### src/rtl/alu_sequencer.sv
// Instruction sequencer for the shared combinational ALU: 4-entry register file,
// IDLE/EXEC/WB handshake control, write-back and carry/zero flag generation.
module alu_sequencer #(
    parameter int LEN = 8
) (
    input  logic           clk,
    input  logic           rst,
    input  logic           instr_valid,
    output logic           instr_ready,
    input  logic [3:0]     instr_op,
    input  logic [1:0]     instr_rd,
    input  logic [1:0]     instr_rs,
    input  logic [LEN-1:0] instr_imm,
    output logic [LEN-1:0] alu_a,
    output logic [LEN-1:0] alu_b,
    output logic [3:0]     alu_code,
    input  logic [LEN-1:0] alu_result,
    output logic           done,
    output logic           err,
    output logic           flag_c,
    output logic           flag_z,
    input  logic [1:0]     rd_sel,
    output logic [LEN-1:0] rd_data
);
    localparam logic [3:0] OP_ADD   = 4'b0000;
    localparam logic [3:0] OP_SUB   = 4'b0001;
    localparam logic [3:0] OP_DIV   = 4'b0011;
    localparam logic [3:0] OP_SHL   = 4'b0111;
    localparam logic [3:0] OP_SHR   = 4'b1000;
    localparam logic [3:0] OP_LOADI = 4'b1001;
    localparam logic [3:0] OP_MOVE  = 4'b1010;

    typedef enum logic [1:0] {IDLE, EXEC, WB} state_t;

    state_t         state, state_nx;
    logic [LEN-1:0] regs [4];
    logic [3:0]     op_q;
    logic [1:0]     rd_q;
    logic [LEN-1:0] ldv_q;
    logic           accept;
    logic           wb_alu, div0, wr_en, carry;
    logic [LEN-1:0] wr_val;
    logic [LEN:0]   sum;

    assign accept  = instr_valid && instr_ready;
    assign rd_data = regs[rd_sel];
    assign sum     = {1'b0, alu_a} + {1'b0, alu_b};

    always_comb begin
        state_nx    = state;
        instr_ready = 1'b0;
        case (state)
            IDLE: begin
                instr_ready = 1'b1;
                if (instr_valid) state_nx = EXEC;
            end
            EXEC:    state_nx = WB;
            WB:      state_nx = IDLE;
            default: state_nx = IDLE;
        endcase
    end

    // Write-back decode; alu_a/alu_b still hold the operands of the op being retired.
    always_comb begin
        wb_alu = (op_q <= OP_SHR);
        div0   = (op_q == OP_DIV) && (alu_b == '0);
        wr_en  = 1'b0;
        wr_val = alu_result;
        carry  = 1'b0;
        if (wb_alu) begin
            wr_en = !div0;
        end else if (op_q == OP_LOADI || op_q == OP_MOVE) begin
            wr_en  = 1'b1;
            wr_val = ldv_q;
        end
        case (op_q)
            OP_ADD:  carry = sum[LEN];
            OP_SUB:  carry = (alu_a < alu_b);
            OP_SHL:  carry = alu_a[LEN-1];
            OP_SHR:  carry = alu_a[0];
            default: carry = 1'b0;
        endcase
    end

    always_ff @(posedge clk) begin
        if (rst) begin
            state    <= IDLE;
            for (int i = 0; i < 4; i++) regs[i] <= '0;
            alu_a    <= '0;
            alu_b    <= '0;
            alu_code <= 4'b1111;
            op_q     <= 4'b1111;
            rd_q     <= '0;
            ldv_q    <= '0;
            done     <= 1'b0;
            err      <= 1'b0;
            flag_c   <= 1'b0;
            flag_z   <= 1'b0;
        end else begin
            state <= state_nx;
            done  <= 1'b0;
            err   <= 1'b0;
            if (accept) begin
                op_q <= instr_op;
                rd_q <= instr_rd;
                if (instr_op <= OP_SHR) begin
                    alu_a    <= regs[instr_rd];
                    alu_b    <= regs[instr_rs];
                    alu_code <= instr_op;
                end else begin
                    ldv_q <= (instr_op == OP_LOADI) ? instr_imm : regs[instr_rs];
                end
            end
            if (state == WB) begin
                done <= 1'b1;
                err  <= wb_alu && div0;
                if (wr_en) begin
                    regs[rd_q] <= wr_val;
                    flag_z     <= (wr_val == '0);
                end
                if (wb_alu && !div0) flag_c <= carry;
            end
        end
    end
endmodule

### config.mk
export PLATFORM = asap7
export DESIGN_NAME = alu_sequencer
export DESIGN_NICKNAME = d
export VERILOG_FILES = /design/src/rtl/alu_sequencer.sv
export SDC_FILE = /design/constraint.sdc
export NUM_CORES = 1
export LEC_CHECK = 0
export ABC_AREA = 1
export BUFFER_PORTS_ARGS = -buffer_cell BUFx2_ASAP7_75t_R
export CORE_AREA = 1 1 12.3 12.5
export CORNER = BC
export DETAILED_ROUTE_END_ITERATION = 10
export DIE_AREA = 0 0 13.3 13.5
export PLACE_DENSITY = 0.77
export SETUP_SLACK_MARGIN = 50.0
export SLEW_MARGIN = 20
export SYNTH_ARGS = -nofsm -noshare
export SYNTH_HDL_FRONTEND = slang
export SYNTH_SLANG_ARGS = --single-unit
### constraint.sdc
# times in ps, capacitances in fF
create_clock -name clk -period 209 [get_ports clk]
set_input_delay 10.45 -clock clk [delete_from_list [all_inputs] [get_ports clk]]
set_output_delay 10.45 -clock clk [all_outputs]
set_load 2 [all_outputs]
### asap7_excerpts/config.mk
# Excerpt of asap7/config.mk
# A value set with ?= is a default, which the design's own settings replace.
export DONT_USE_CELLS          = *x1p*_ASAP7* *xp*_ASAP7*
export DONT_USE_CELLS          += SDF* ICG*
export PLACE_DENSITY ?= 0.60
export MIN_ROUTING_LAYER       ?= M2
export MIN_CLK_ROUTING_LAYER   ?= M4
export MAX_ROUTING_LAYER       ?= M7
### asap7_excerpts/tech.lef
# Excerpt of asap7/lef/asap7_tech_1x_201209.lef
LAYER M2
  TYPE ROUTING ;
  DIRECTION HORIZONTAL ;
  WIDTH 0.018 ;
  PITCH 0.045 0.036 ;
END M2
LAYER M3
  TYPE ROUTING ;
  DIRECTION VERTICAL ;
  PITCH 0.036 ;
  WIDTH 0.018 ;
END M3
LAYER M4
  TYPE ROUTING ;
  DIRECTION HORIZONTAL ;
  PITCH 0.048 ;
  WIDTH 0.024 ;
END M4
LAYER M5
  TYPE ROUTING ;
  DIRECTION VERTICAL ;
  PITCH 0.048 ;
  WIDTH 0.024 ;
END M5
LAYER M6
  TYPE ROUTING ;
  DIRECTION HORIZONTAL ;
  PITCH 0.064 ;
  WIDTH 0.032 ;
END M6
LAYER M7
  TYPE ROUTING ;
  DIRECTION VERTICAL ;
  PITCH 0.064 ;
  WIDTH 0.032 ;
  TYPE ROUTING ;
  DIRECTION VERTICAL ;
END M7
# Excerpt of asap7/lef/asap7sc7p5t_28_R_1x_220121a.lef
SITE asap7sc7p5t
  CLASS CORE ;
  SIZE 0.054 BY 0.270 ;
END asap7sc7p5t
### asap7_excerpts/setRC.tcl
# Excerpt of asap7/setRC.tcl
# Resistance in kohm and capacitance in fF, per um of wire. Final timing uses extracted values instead.
set_layer_rc -layer M2 -resistance 4.62311E-02 -capacitance 1.84542E-01
set_layer_rc -layer M3 -resistance 3.63251E-02 -capacitance 1.53955E-01
set_layer_rc -layer M4 -resistance 2.03083E-02 -capacitance 1.89434E-01
set_layer_rc -layer M5 -resistance 1.93005E-02 -capacitance 1.71593E-01
set_layer_rc -layer M6 -resistance 1.18619E-02 -capacitance 1.76146E-01
set_layer_rc -layer M7 -resistance 1.25311E-02 -capacitance 1.47030E-01
set_wire_rc -signal -resistance 3.23151E-02 -capacitance 1.73323E-01
set_wire_rc -clock -resistance 5.13971E-02 -capacitance 1.44549E-01
### asap7_excerpts/cells.lib
/* Parts of the Liberty data used for synthesis and timing (excerpt, values as in the source). It
   holds, for a selection of cell families, the type with the most total area after synthesis of run
   1. Some cells of the worst setup path after synthesis of run 1 are included. Delay tables are
   given for some arcs of that path. All files have the units and conditions of the first. Other
   cells, attributes and tables are omitted. */
/* asap7/lib/NLDM/asap7sc7p5t_AO_RVT_FF_nldm_211120.lib.gz */
library (asap7sc7p5t_AO_RVT_FF_nldm_211120) {
  delay_model : table_lookup;
  capacitive_load_unit (1,ff);
  leakage_power_unit : "1pW";
  time_unit : "1ps";
  voltage_unit : "1V";
  input_threshold_pct_fall : 50;
  input_threshold_pct_rise : 50;
  nom_temperature : 0;
  nom_voltage : 0.77;
  output_threshold_pct_fall : 50;
  output_threshold_pct_rise : 50;
  slew_lower_threshold_pct_fall : 10;
  slew_lower_threshold_pct_rise : 10;
  slew_upper_threshold_pct_fall : 90;
  slew_upper_threshold_pct_rise : 90;
  operating_conditions (PVT_0P77V_0C) {
    process : 1;
    temperature : 0;
    voltage : 0.77;
  }
  lu_table_template (delay_template_7x7_x1) {
    variable_1 : input_net_transition;
    variable_2 : total_output_net_capacitance;
  }
  cell (AO21x1_ASAP7_75t_R) {
    area : 0.08748;
    leakage_power () {
      value : 82.0151;
    }
    pin (Y) {
      direction : output;
      function : "(A1 * A2) + (B)";
    }
    pin (A1) {
      direction : input;
      capacitance : 0.620008;
      rise_capacitance : 0.620008;
      fall_capacitance : 0.611597;
    }
    pin (A2) {
      direction : input;
      capacitance : 0.634173;
      rise_capacitance : 0.634173;
      fall_capacitance : 0.634001;
    }
    pin (B) {
      direction : input;
      capacitance : 0.634463;
      rise_capacitance : 0.626818;
      fall_capacitance : 0.634463;
    }
  }
  cell (AOI21x1_ASAP7_75t_R) {
    area : 0.11664;
    pin (Y) {
      direction : output;
      function : "(!A1 * !B) + (!A2 * !B)";
      timing () {
        related_pin : "A2";
        timing_sense : negative_unate;
        timing_type : combinational;
        cell_rise (delay_template_7x7_x1) {
          index_1 ("5, 10, 20, 40, 80, 160, 320");
          index_2 ("0.36, 0.72, 1.44, 2.88, 5.76, 11.52, 23.04");
          values ( \
            "6.61904, 7.57595, 9.43794, 13.1391, 20.4504, 35.0378, 64.2007", \
            "7.76555, 8.77546, 10.6628, 14.3608, 21.6687, 36.3202, 65.4578", \
            "9.39493, 10.5845, 12.7651, 16.7629, 24.143, 38.7732, 67.8957", \
            "11.7534, 13.1869, 15.8286, 20.4805, 28.7235, 43.594, 72.5818", \
            "15.2158, 17.0023, 20.3459, 26.1667, 36.0269, 52.7429, 82.5106", \
            "20.6427, 22.9044, 27.1395, 34.3163, 46.5634, 66.3428, 100.886", \
            "29.273, 32.1719, 37.6842, 47.0505, 62.379, 87.3435, 128.041" \
          );
        }
      }
    }
    pin (A1) {
      direction : input;
      capacitance : 1.23979;
      rise_capacitance : 1.22328;
      fall_capacitance : 1.23979;
    }
    pin (A2) {
      direction : input;
      capacitance : 1.08977;
      rise_capacitance : 1.08884;
      fall_capacitance : 1.08977;
    }
    pin (B) {
      direction : input;
      capacitance : 1.24162;
      rise_capacitance : 1.24162;
      fall_capacitance : 1.23913;
    }
  }
}
/* asap7/lib/NLDM/asap7sc7p5t_SIMPLE_RVT_FF_nldm_211120.lib.gz */
library (asap7sc7p5t_SIMPLE_RVT_FF_nldm_250407) {
  cell (NAND2x1_ASAP7_75t_R) {
    area : 0.08748;
    cell_leakage_power : 73.0228;
    leakage_power () {
      value : 73.0228;
    }
    pin (Y) {
      direction : output;
      function : "(!A) + (!B)";
    }
    pin (A) {
      direction : input;
      capacitance : 1.07898;
      rise_capacitance : 1.07898;
      fall_capacitance : 1.04531;
    }
    pin (B) {
      direction : input;
      capacitance : 1.08055;
      rise_capacitance : 1.07894;
      fall_capacitance : 1.08055;
    }
  }
}
/* asap7/lib/NLDM/asap7sc7p5t_SEQ_RVT_FF_nldm_220123.lib */
library (asap7sc7p5t_SEQ_RVT_FF_nldm_220123) {
  lu_table_template (delay_template_7x7) {
    variable_1 : input_net_transition;
    variable_2 : total_output_net_capacitance;
  }
  cell (DFFHQNx1_ASAP7_75t_R) {
    area : 0.2916;
    leakage_power () {
      value : 150.698;
    }
    pin (QN) {
      direction : output;
      function : "IQN";
      timing () {
        related_pin : "CLK";
        timing_sense : non_unate;
        timing_type : rising_edge;
        cell_rise (delay_template_7x7) {
          index_1 ("5, 10, 20, 40, 80, 160, 320");
          index_2 ("0.72, 1.44, 2.88, 5.76, 11.52, 23.04, 46.08");
          values ( \
            "33.7549, 37.0862, 42.5329, 51.6495, 67.6078, 98.0141, 158.312", \
            "35.3278, 38.6193, 44.0722, 53.2093, 69.1807, 99.5755, 159.863", \
            "37.8917, 41.225, 46.6707, 55.7888, 71.7458, 102.15, 162.447", \
            "41.5975, 44.9369, 50.3807, 59.4977, 75.4545, 105.863, 166.15", \
            "46.4214, 49.7606, 55.2055, 64.3239, 80.2705, 110.691, 170.977", \
            "52.6827, 56.0193, 61.4665, 70.5944, 86.5556, 116.977, 177.287", \
            "60.1412, 63.481, 68.9239, 78.0464, 94.0076, 124.42, 184.711" \
          );
        }
      }
    }
    pin (CLK) {
      direction : input;
      capacitance : 0.52201;
      rise_capacitance : 0.517449;
      fall_capacitance : 0.52201;
    }
    pin (D) {
      direction : input;
      capacitance : 0.62135;
      rise_capacitance : 0.62135;
      fall_capacitance : 0.619256;
    }
    ff (IQN,IQNN) {
      clocked_on : "CLK";
      next_state : "!D";
    }
  }
}
Use of the excerpt's cells after synthesis of run 1
{"lib_cell": "DFFHQNx1", "n": 72, "area_um2": 20.995}
{"lib_cell": "AO21x1", "n": 89, "area_um2": 7.786}
{"lib_cell": "NAND2x1", "n": 81, "area_um2": 7.086}
{"lib_cell": "AOI21x1", "n": 16, "area_um2": 1.866}
{"lib_cell": "other types (26)", "n": 300, "area_um2": 27.906}
{"lib_cell": "total", "n": 558, "area_um2": 65.639}

Cell delays on the worst setup path before layout of run 1
Ideal clock, no wire load.
{"block": "synth_launch", "path_type": "flip-flop to flip-flop", "launch_clk_at_ps": 0.0}
{"lib_cell": "DFFHQNx1", "pins": "CLK -> QN", "edges": "rise -> rise", "input_transition_ps": 0.0, "output_load_fF": 3.16, "cell_delay_ps": 41.9, "out_arrival_ps": 41.9}
{"lib_cell": "INVx3", "pins": "A -> Y", "edges": "rise -> fall", "input_transition_ps": 27.5, "output_load_fF": 4.81, "cell_delay_ps": 11.6, "out_arrival_ps": 53.5}
{"lib_cell": "NAND2x2", "pins": "B -> Y", "edges": "fall -> rise", "input_transition_ps": 14.2, "output_load_fF": 2.23, "cell_delay_ps": 10.2, "out_arrival_ps": 63.6}
{"lib_cell": "NOR2x2", "pins": "B -> Y", "edges": "rise -> fall", "input_transition_ps": 17.0, "output_load_fF": 7.11, "cell_delay_ps": 16.4, "out_arrival_ps": 80.1}
{"lib_cell": "NAND2x2", "pins": "B -> Y", "edges": "fall -> rise", "input_transition_ps": 24.1, "output_load_fF": 10.85, "cell_delay_ps": 25.7, "out_arrival_ps": 105.8}
{"lib_cell": "NOR2x2", "pins": "B -> Y", "edges": "rise -> fall", "input_transition_ps": 38.4, "output_load_fF": 1.91, "cell_delay_ps": 12.1, "out_arrival_ps": 117.9}
{"lib_cell": "INVx1", "pins": "A -> Y", "edges": "fall -> rise", "input_transition_ps": 13.7, "output_load_fF": 2.10, "cell_delay_ps": 11.7, "out_arrival_ps": 129.6}
{"lib_cell": "NAND2x2", "pins": "A -> Y", "edges": "rise -> fall", "input_transition_ps": 15.8, "output_load_fF": 8.10, "cell_delay_ps": 14.6, "out_arrival_ps": 144.2}
{"lib_cell": "AOI21x1", "pins": "A2 -> Y", "edges": "fall -> rise", "input_transition_ps": 24.3, "output_load_fF": 8.63, "cell_delay_ps": 32.4, "out_arrival_ps": 176.7}
{"lib_cell": "NAND2x1", "pins": "B -> Y", "edges": "rise -> fall", "input_transition_ps": 55.4, "output_load_fF": 1.38, "cell_delay_ps": 12.9, "out_arrival_ps": 189.6}
{"lib_cell": "OAI21x1", "pins": "B -> Y", "edges": "fall -> rise", "input_transition_ps": 18.1, "output_load_fF": 0.62, "cell_delay_ps": 6.9, "out_arrival_ps": 196.5}
{"block": "synth_path_end", "arrival_ps": 196.5, "required_ps": 194.9, "slack_ps": -1.7}

==> impl_metrics.csv, run 1 <==
group,metric,value,unit
placement,io_buffer_count,61,
floorplan,die_h,13.5,µm
clocking,cts_buffer_depth,2,
drt,m4_length,172,µm
synthesis,synth_cells,558,
worst_setup_path,cpPeakStageDelay,49,ps
floorplan,initial_core_util,0.515,
clocking,cts_max_level,3,
drt,drt_iter0_markers,79,
clocking,cts_tree,"built",
worst_setup_path,cp_common_cell,"NOR2x2",
synthesis,yosys.area.top_type,"DFFHQNx1",
floorplan,io_pins,62,
floorplan,core,127,µm²
worst_setup_path,worst_setup_path_end_kind,"flip-flop",
sta,max_slew_margin,0.681,
sta,final-hold-violation-count,0,
clocking,path_clk_slew,20,ps
grt,grtUsageTotal,0.115,
finish,final_area,84.0,µm²
sta,max_freq,4.96,GHz
synthesis,postSynthAreaPerCell,0.118,µm²
worst_setup_path,critPathKind,"reg -> reg",
synthesis,yosysWarnings,1,
worst_setup_path,worstPathCellList,"BUFx6f > NAND2x2 > NOR2x2 > NAND2x2 > NOR2x2 > OAI21x1 > NOR2x2 > BUFx12f > NAND3x2 > OAI21x1",
worst_setup_path,cp_num_buf_inv,2,
finish,area_growth,28.0,%
sta,tightestPinTransition,102,ps
drt,wl_per_cell,2.12,µm
drt,first_pass_iters,4,
sta,rsz0062_at_grt,"true",
pwr,ir_drop,13100,µV
floorplan,dieArea,180,µm²
finish,fin_cells,791,
run_status,status,"finished clean",
synthesis,yosysUniqueCellTypes,30,
worst_setup_path,crit_family,"simple AND/OR/NAND/NOR gates",
placement,dp_hpwl,1150,µm
pwr,p_leak,54.9,nW
finish,final_cell_mix,"AO21x1, BUFx2, NAND2x1, DFFHQNx1, INVx1",
drt,drtAntennaViolNets,0,
synthesis,ys_seq_area_frac,0.320,
placement,dp.cells,702,
worst_setup_path,crit_slowest_cell,"DFFHQNx2",
sta,finalSetupViolCount,0,
run,drv_cap,0,
sta,report.final.slew_viol_count,0,
worst_setup_path,cp-start-kind,"flip-flop",
clocking,numCtsBuffers,9,
synthesis,syn_nets,587,
grt,grt_pass1_wl,2600,µm
grt,grt_pass1_vias,5179,
hold_path,hold_class,"in -> reg",
grt,grt_start_max_net_pins,28,
worst_setup_path,crit_required,256,ps
worst_setup_path,crit_arrival,248,ps
finish,nets,731,
synthesis,async_flop_share,0,
sta,post-route-period-util,0.965,
floorplan,die_w,13.3,µm
pwr,power_density,15600,mW/mm²
drt,drt_wl_total,1670,µm
clocking,cts-root-buf,"BUFx4",
sta,fin_skew,3.90,ps
clocking,clk_latency,49,ps
finish,n_antenna_cell,0,
floorplan,std_cell_rows,42,
sta,tns,0,ps
finish,layout_commonest_cell,"AO21x1",
drt,drc,0,
drt,wl_m2,567,µm
sta,min_period,202,ps
clocking,clkSinkCount,72,
worst_setup_path,path_max_fanout,7,
synthesis,synth_top_area_frac,0.320,
finish,drive_gt1_frac,0.409,
synthesis,ys_ff_latch,72,
drt,dr_wl_m3,867,µm
synthesis,syn_area,65.6,µm²
placement,gp_congestion,0.568,
grt,grt_overflow,0,
drt,dr_total_vias,5523,
drt,vias_per_cell,6.98,
placement,place_area,73.2,µm²
synthesis,yosys-top-cells-area,"DFFHQNx1, AO21x1, NAND2x1",
synthesis,yosys_most_used_dff,"DFFHQNx1",
## logic make-up (layout without fill, tap and decap cells)
family          after synthesis  count (layout)  share of synthesized area
fa+ha+maj                     6               6                     0.0120
simple gates                156             156                      0.239
buf+inv                     111             260                     0.0860
flops                        72              72                      0.320
compound gates              209             209                      0.334
xor+xnor                      4               4                    0.00977
## layer usage
metal  track usage  part of all wire
M2           0.248              0.34
M3           0.246              0.52
M4          0.0251              0.10
M5          0.0360             0.039
M6               0                 0
M7               0                 0
## power by group
part | leakage, nW | internal (mW) | switching (mW)
logic | 41.8 | 0.161 | 0.203
registers | 11.7 | 0.544 | 0.0189
clock network | 1.40 | 0.158 | 0.223
total | 54.9 | 0.863 | 0.445
## layout make-up
type / count / area, µm²
fillers: 585 / 43.4
multi-input cells: 375 / 41.2
flip-flops and latches: 72 / 21.1
repair buffers: 158 / 13.2
inverters: 86 / 4.08
well taps: 84 / 2.45
clock buffers: 10 / 1.15
clock inverters: 6 / 0.816
## cells in the mapped netlist (6+ instances only)
cell / number
AO32x1: 8
OAI22x1: 6
OA211x2: 14
INVx1: 84
AOI21x1: 16
OA21x2: 25
OAI21x1: 46
NAND2x2: 6
AO21x1: 89
MAJx2: 6
BUFx2: 24
NAND3x1: 18
AND3x1: 9
DFFHQNx1: 72
AND2x2: 8
NAND2x1: 81
NOR2x1: 23
## final timing paths
check | start | to | slack, ps | cells after the start
worst min register to register | regs[3][6]$_DFFE_PP_ | regs[3][6]$_DFFE_PP_ | 37 | 1
worst min-delay path | alu_result[5] | regs[2][5]$_SDFFCE_PN0P_ | 3 | 5
worst max register to register | op_q[2]$_SDFFE_PP1P_ | regs[1][0]$_SDFFCE_PN0P_ | 7 | 10
worst max-delay path | op_q[2]$_SDFFE_PP1P_ | regs[1][0]$_SDFFCE_PN0P_ | 7 | 10
## worst reg2reg max path, stage by stage, from the launching register on
cell and delay, ps:
DFFHQNx2 49, BUFx6f 17, NAND2x2 10, NOR2x2 11, NAND2x2 14, NOR2x2 11, OAI21x1 23, NOR2x2 19
BUFx12f 20, NAND3x2 16, OAI21x1 11
## per-stage QoR
stage               hold slack (ps)   util  setup WS, ps  power (mW)
global route                   1.73  0.659         0.137        1.34
global placement               26.0  0.575          7.47       0.891
finish                         3.01  0.659          7.31        1.31
floorplan                      11.0      -      -0.00319       0.830
CTS                            1.00  0.648          11.9        1.29
detailed placement             26.2  0.575          2.15       0.894
## registers in the layout (all words and copies together) (netlist names), 2 cells and up
name,flops
ldv_q,8
alu_b,8
regs,32
op_q,4
rd_q,2
alu_a,8
alu_code,4
state,2
## repair_timing
item | CTS | global route
pin swaps | 25 | 26
hold endpoints to repair | 24 | 0
setup endpoints to repair | 68 | 59
resized for setup | 35 | 10
hold buffers | 30 | 0
setup buffers | 33 | 10
(Power assumes the default switching activity.)
==> run 2: changes to the inputs <==
- CELL_PAD_IN_SITES_DETAIL_PLACEMENT: default -> 1
- CELL_PAD_IN_SITES_GLOBAL_PLACEMENT: default -> 1
- CORE_AREA: 1 1 12.3 12.5 -> 1 1 13.8 14
- DIE_AREA: 0 0 13.3 13.5 -> 0 0 14.8 15
==> impl_metrics.csv, run 2 (synthesis results as in run 1) <==
group,metric,value,unit
run_status,status,"finished clean",
drt,drt_wl_total,1800,µm
clocking,cts_max_level,3,
drt,drt_iter0_markers,70,
clocking,cts_buffer_depth,2,
finish,layout_commonest_cell,"AO21x1",
sta,tightestPinTransition,96.2,ps
clocking,clk_latency,48,ps
placement,dp.cells,714,
drt,drtAntennaViolNets,0,
run,drv_cap,0,
finish,largest_reg_flops,32,
drt,drc,0,
grt,grt_pass1_vias,5284,
sta,setup_ws,12.5,ps
drt,vias_per_cell,6.81,
worst_setup_path,cp-start-kind,"flip-flop",
grt,grt_pass1_wl,2750,µm
worst_setup_path,worstPathCellList,"AND2x2 > NAND2x1 > NOR2x1 > AOI21x1 > OAI21x1 > NOR2x2 > BUFx6f > NAND3x1 > OAI21x1",
clocking,cts-root-buf,"BUFx4",
hold_path,hold_class,"in -> reg",
floorplan,std_cell_rows,47,
clocking,cts_tree,"built",
drt,wl_m2,704,µm
placement,dp_hpwl,1290,µm
sta,rsz0062_at_grt,"true",
sta,finalSetupViolCount,0,
finish,final_area,83.4,µm²
clocking,clkSinkCount,72,
finish,regMostFlops,"regs",
placement,gp_congestion,0.571,
finish,area_growth,27.1,%
sta,report.final.slew_viol_count,0,
grt,grt_overflow,0,
floorplan,core,162,µm²
drt,dr_total_vias,5526,
clocking,path_clk_slew,17,ps
grt,grtUsageTotal,0.0986,
worst_setup_path,cp_common_cell,"OAI21x1",
worst_setup_path,crit_required,245,ps
finish,final_cell_mix,"AO21x1, BUFx2, NAND2x1, BUFx3, INVx1",
placement,dp_slack,-5.73,ps
sta,post-route-period-util,0.940,
sta,min_period,197,ps
sta,max_freq,5.09,GHz
floorplan,die_h,15,µm
finish,fin_cells,812,
worst_setup_path,path_max_fanout,4,
drt,first_pass_iters,3,
drt,m4_length,148,µm
worst_setup_path,worst_setup_path_end_kind,"flip-flop",
sta,holdWs,1.50,ps
floorplan,die_w,14.8,µm
placement,place_area,73.7,µm²
worst_setup_path,cpPeakStageDelay,47,ps
worst_setup_path,critPathKind,"reg -> reg",
pwr,p_leak,54.9,nW
sta,fin_skew,3.45,ps
worst_setup_path,crit_slowest_cell,"DFFHQNx1",
drt,wl_per_cell,2.22,µm
pwr,power_density,15300,mW/mm²
worst_setup_path,crit_arrival,233,ps
finish,drive_gt1_frac,0.398,
clocking,numCtsBuffers,9,
floorplan,initial_core_util,0.406,
sta,final-hold-violation-count,0,
drt,dr_wl_m3,913,µm
floorplan,dieArea,222,µm²
placement,io_buffer_count,61,
pwr,finalPower,1.28,mW
sta,max_slew_margin,0.699,
grt,grt_start_max_net_pins,23,
finish,nets,742,
floorplan,io_pins,62,
finish,n_antenna_cell,0,
pwr,ir_drop,4180,µV
[run 2: cell count changes in the layout (fill, tap and decap cells not counted), moves of 5 or more]
cell / previous run / this run
NAND3x2: 13 / 1
INVx2: 18 / 12
BUFx3: 65 / 72
NAND3x1: 5 / 17
INVx1: 66 / 71
[run 2: final timing paths]
check | from | to | slack, ps | cells after the start
setup / recovery | op_q[3]$_SDFFE_PP1P_ | regs[0][6]$_SDFFCE_PN0P_ | 12 | 9
hold / removal | instr_op[1] | alu_code[1]$_SDFFE_PP1P_ | 1 | 4
setup reg to reg | op_q[3]$_SDFFE_PP1P_ | regs[0][6]$_SDFFCE_PN0P_ | 12 | 9
hold reg to reg | regs[3][1]$_DFFE_PP_ | regs[3][1]$_DFFE_PP_ | 36 | 1
[run 2: layout make-up]
| cell class | instances | area (µm²) |
|---|---|---|
| fill | 1164 | 78.3 |
| timing repair buffer | 168 | 14.1 |
| inverter | 86 | 4.02 |
| clock inverter | 2 | 0.146 |
| clock buffer | 14 | 1.49 |
| multi-input combinational | 376 | 39.8 |
| tap | 94 | 2.74 |
| sequential | 72 | 21.1 |
[run 2: per-layer routing]
metal	part of all wire	GRT usage	vias up
M4	0.082	0.0303	37
M2	0.39	0.226	3025
M3	0.51	0.204	294
M5	0.018	0.0160	0
M6	0	0	0
M1	-	-	2170
M7	0	0	-
[run 2: worst max-delay path, delay by kind of cell, from the launching register on]
kind | cells | cell delay (ps)
flops | 1 | 47
simple gates | 5 | 75
buf+inv | 1 | 19
compound gates | 3 | 43
[run 2: what timing repair did]
item                                    4_1_cts  5_1_grt
pin swaps                                    31       28
hold endpoints to repair                     30        0
endpoints found under the setup margin       67       63
hold buffers                                 29        0
setup buffers                                37       13
cloned                                        1        2
resized for setup                            27        9
[run 2: stage by stage]
stage / utilization / TNS (ps)
after floorplan: - / -0.0255
after global placement: 0.456 / -9.37
after detailed placement: 0.456 / -79.8
after CTS: 0.505 / 0
after global routing: 0.516 / 0
final: 0.516 / 0
[run 2: power breakdown]
part | switching [mW] | leakage, nW | internal [mW]
combinational | 0.197 | 41.9 | 0.162
clock | 0.185 | 1.23 | 0.169
sequential | 0.0187 | 11.8 | 0.546
==> run 3: changes to the inputs <==
- CTS_CLUSTER_SIZE: default -> 8
- SETUP_SLACK_MARGIN: 50.0 -> default
==> impl_metrics.csv, run 3 (synthesis results as in run 1) <==
group,metric,value,unit
grt,grt_pass1_wl,2640,µm
sta,min_period,200,ps
run_status,status,"finished clean",
floorplan,std_cell_rows,47,
grt,grt_start_max_net_pins,35,
finish,regMostFlops,"regs",
finish,seq_area,21.0,µm²
drt,dr_total_vias,5341,
drt,wl_per_cell,2.20,µm
sta,finalSetupViolCount,0,
sta,post-route-period-util,0.959,
pwr,ir_drop,5650,µV
drt,drc,0,
drt,drtAntennaViolNets,0,
clocking,numCtsBuffers,9,
grt,grt_pass1_vias,5086,
finish,multi_input_area,39.1,µm²
drt,vias_per_cell,6.89,
pwr,pwr-share-seq,0.382,
pwr,p_int,1.07,mW
clocking,clk_latency,48,ps
clocking,cts-root-buf,"BUFx4",
clocking,cts_max_level,3,
floorplan,core,162,µm²
placement,dp_slack,-0.644,ps
worst_setup_path,crit_required,256,ps
finish,n_antenna_cell,0,
sta,report.final.slew_viol_count,0,
finish,final_cell_mix,"BUFx2, AO21x1, INVx1, NAND2x1, DFFHQNx1",
grt,grtUsageTotal,0.0957,
run,drv_cap,0,
placement,gp_congestion,0.590,
finish,n_fill_cell,1135,
pwr,power_density,18500,mW/mm²
floorplan,initial_core_util,0.406,
clocking,cts_buffer_depth,2,
worst_setup_path,worst_setup_path_end_kind,"flip-flop",
grt,grt_overflow,0,
pwr,p_switching,0.411,mW
placement,dp_hpwl,1280,µm
worst_setup_path,crit_arrival,248,ps
floorplan,dieArea,222,µm²
worst_setup_path,cp-start-kind,"flip-flop",
hold_path,hold_class,"in -> reg",
clocking,cts_tree,"built",
pwr,p_leak,49.2,nW
sta,fin_skew,3.61,ps
sta,setup_ws,8.59,ps
clocking,clkSinkCount,72,
clocking,path_clk_slew,19,ps
drt,drt_wl_total,1700,µm
pwr,comb_power_share,0.227,
sta,max_freq,4.99,GHz
drt,drt_iter0_markers,142,
worst_setup_path,path_max_fanout,8,
sta,tightestPinTransition,94.5,ps
drt,first_pass_iters,3,
finish,area_growth,21.7,%
pwr,switching_share,0.278,
floorplan,io_pins,62,
sta,rsz0062_at_grt,"false",
finish,layout_commonest_cell,"BUFx2",
finish,largest_reg_flops,32,
finish,drive_gt1_frac,0.333,
sta,max_slew_margin,0.705,
worst_setup_path,critPathKind,"reg -> reg",
pwr,p_clk_frac,0.391,
placement,io_buffer_count,61,
floorplan,die_w,14.8,µm
sta,tns,0,ps
floorplan,die_h,15,µm
sta,final-hold-violation-count,0,
finish,nets,705,
run 3: cell types whose count changed in the layout (fill, tap and decap cells not counted), moves of 6 or more:
cell and change:
NAND2x2 -6, INVx2 -9, INVx1 +11, BUFx3 -41
BUFx6f -7, BUFx2 +12
run 3: final cells by class:
type                    count  share of cell area
repair buffers            132               0.129
well taps                  94              0.0343
inverters                  86              0.0480
flip-flops and latches     72               0.263
multi-input cells         375               0.490
clock buffers              16              0.0361
run 3: worst max-delay path, stage by stage (launching register included):
cell      delay (ps)
DFFHQNx1          46
BUFx3             19
NAND2x2           10
NOR2x2            11
NAND2x2           12
NOR2x2            10
OAI21x1           24
NOR2x2            29
NAND3x1           20
OAI21x1           10
run 3: path summary, 6_finish.rpt:
kind | from | to | slack, ps | cells after the start
setup reg to reg | op_q[2]$_SDFFE_PP1P_ | regs[0][1]$_SDFFCE_PN0P_ | 9 | 9
setup / recovery | op_q[2]$_SDFFE_PP1P_ | regs[0][1]$_SDFFCE_PN0P_ | 9 | 9
hold reg to reg | regs[3][1]$_DFFE_PP_ | regs[3][1]$_DFFE_PP_ | 35 | 1
hold / removal | alu_result[2] | regs[2][2]$_SDFFCE_PN0P_ | 2 | 5
run 3: layer usage:
layer / up-vias / track usage / routed length, µm
M7: - / 0 / 0
M5: 0 / 0.0251 / 44
M6: 0 / 0 / 0
M4: 51 / 0.0212 / 123
M3: 249 / 0.198 / 865
M2: 2945 / 0.219 / 670
M1: 2096 / - / -
run 3: what timing repair did:
item / in CTS / in global routing
gates resized for setup: 0 / 5
pin swaps: 1 / 2
gates cloned: 0 / 0
hold endpoints to repair: 24 / 0
hold buffers: 37 / 0
setup endpoints to repair: 8 / 24
setup buffers: 2 / 3
run 3: power by group through the flow:
stage               Sequential, mW  Combinational [mW]  Clock [mW]
finish                       0.565               0.336       0.578
global route                 0.565               0.351       0.595
CTS                          0.564               0.334       0.578
detailed placement           0.584               0.317           0
global placement             0.583               0.314           0
floorplan                    0.582               0.243           0
run 3: metrics by stage:
| step | instances | power (mW) | hold WS, ps | instance area, µm² | utilization |
|---|---|---|---|---|---|
| 2_1_floorplan | 558 | 0.825 | 11.0 | 65.7 | - |
| 3_3_place_gp | 717 | 0.897 | 26.4 | 73.7 | 0.455 |
| 3_5_place_dp | 717 | 0.901 | 26.2 | 73.7 | 0.455 |
| 4_1_cts | 772 | 1.48 | 0.0108 | 79.5 | 0.491 |
| 5_1_grt | 775 | 1.51 | 1.47 | 79.9 | 0.494 |
| 6_report | 775 | 1.48 | 2.16 | 79.9 | 0.494 |
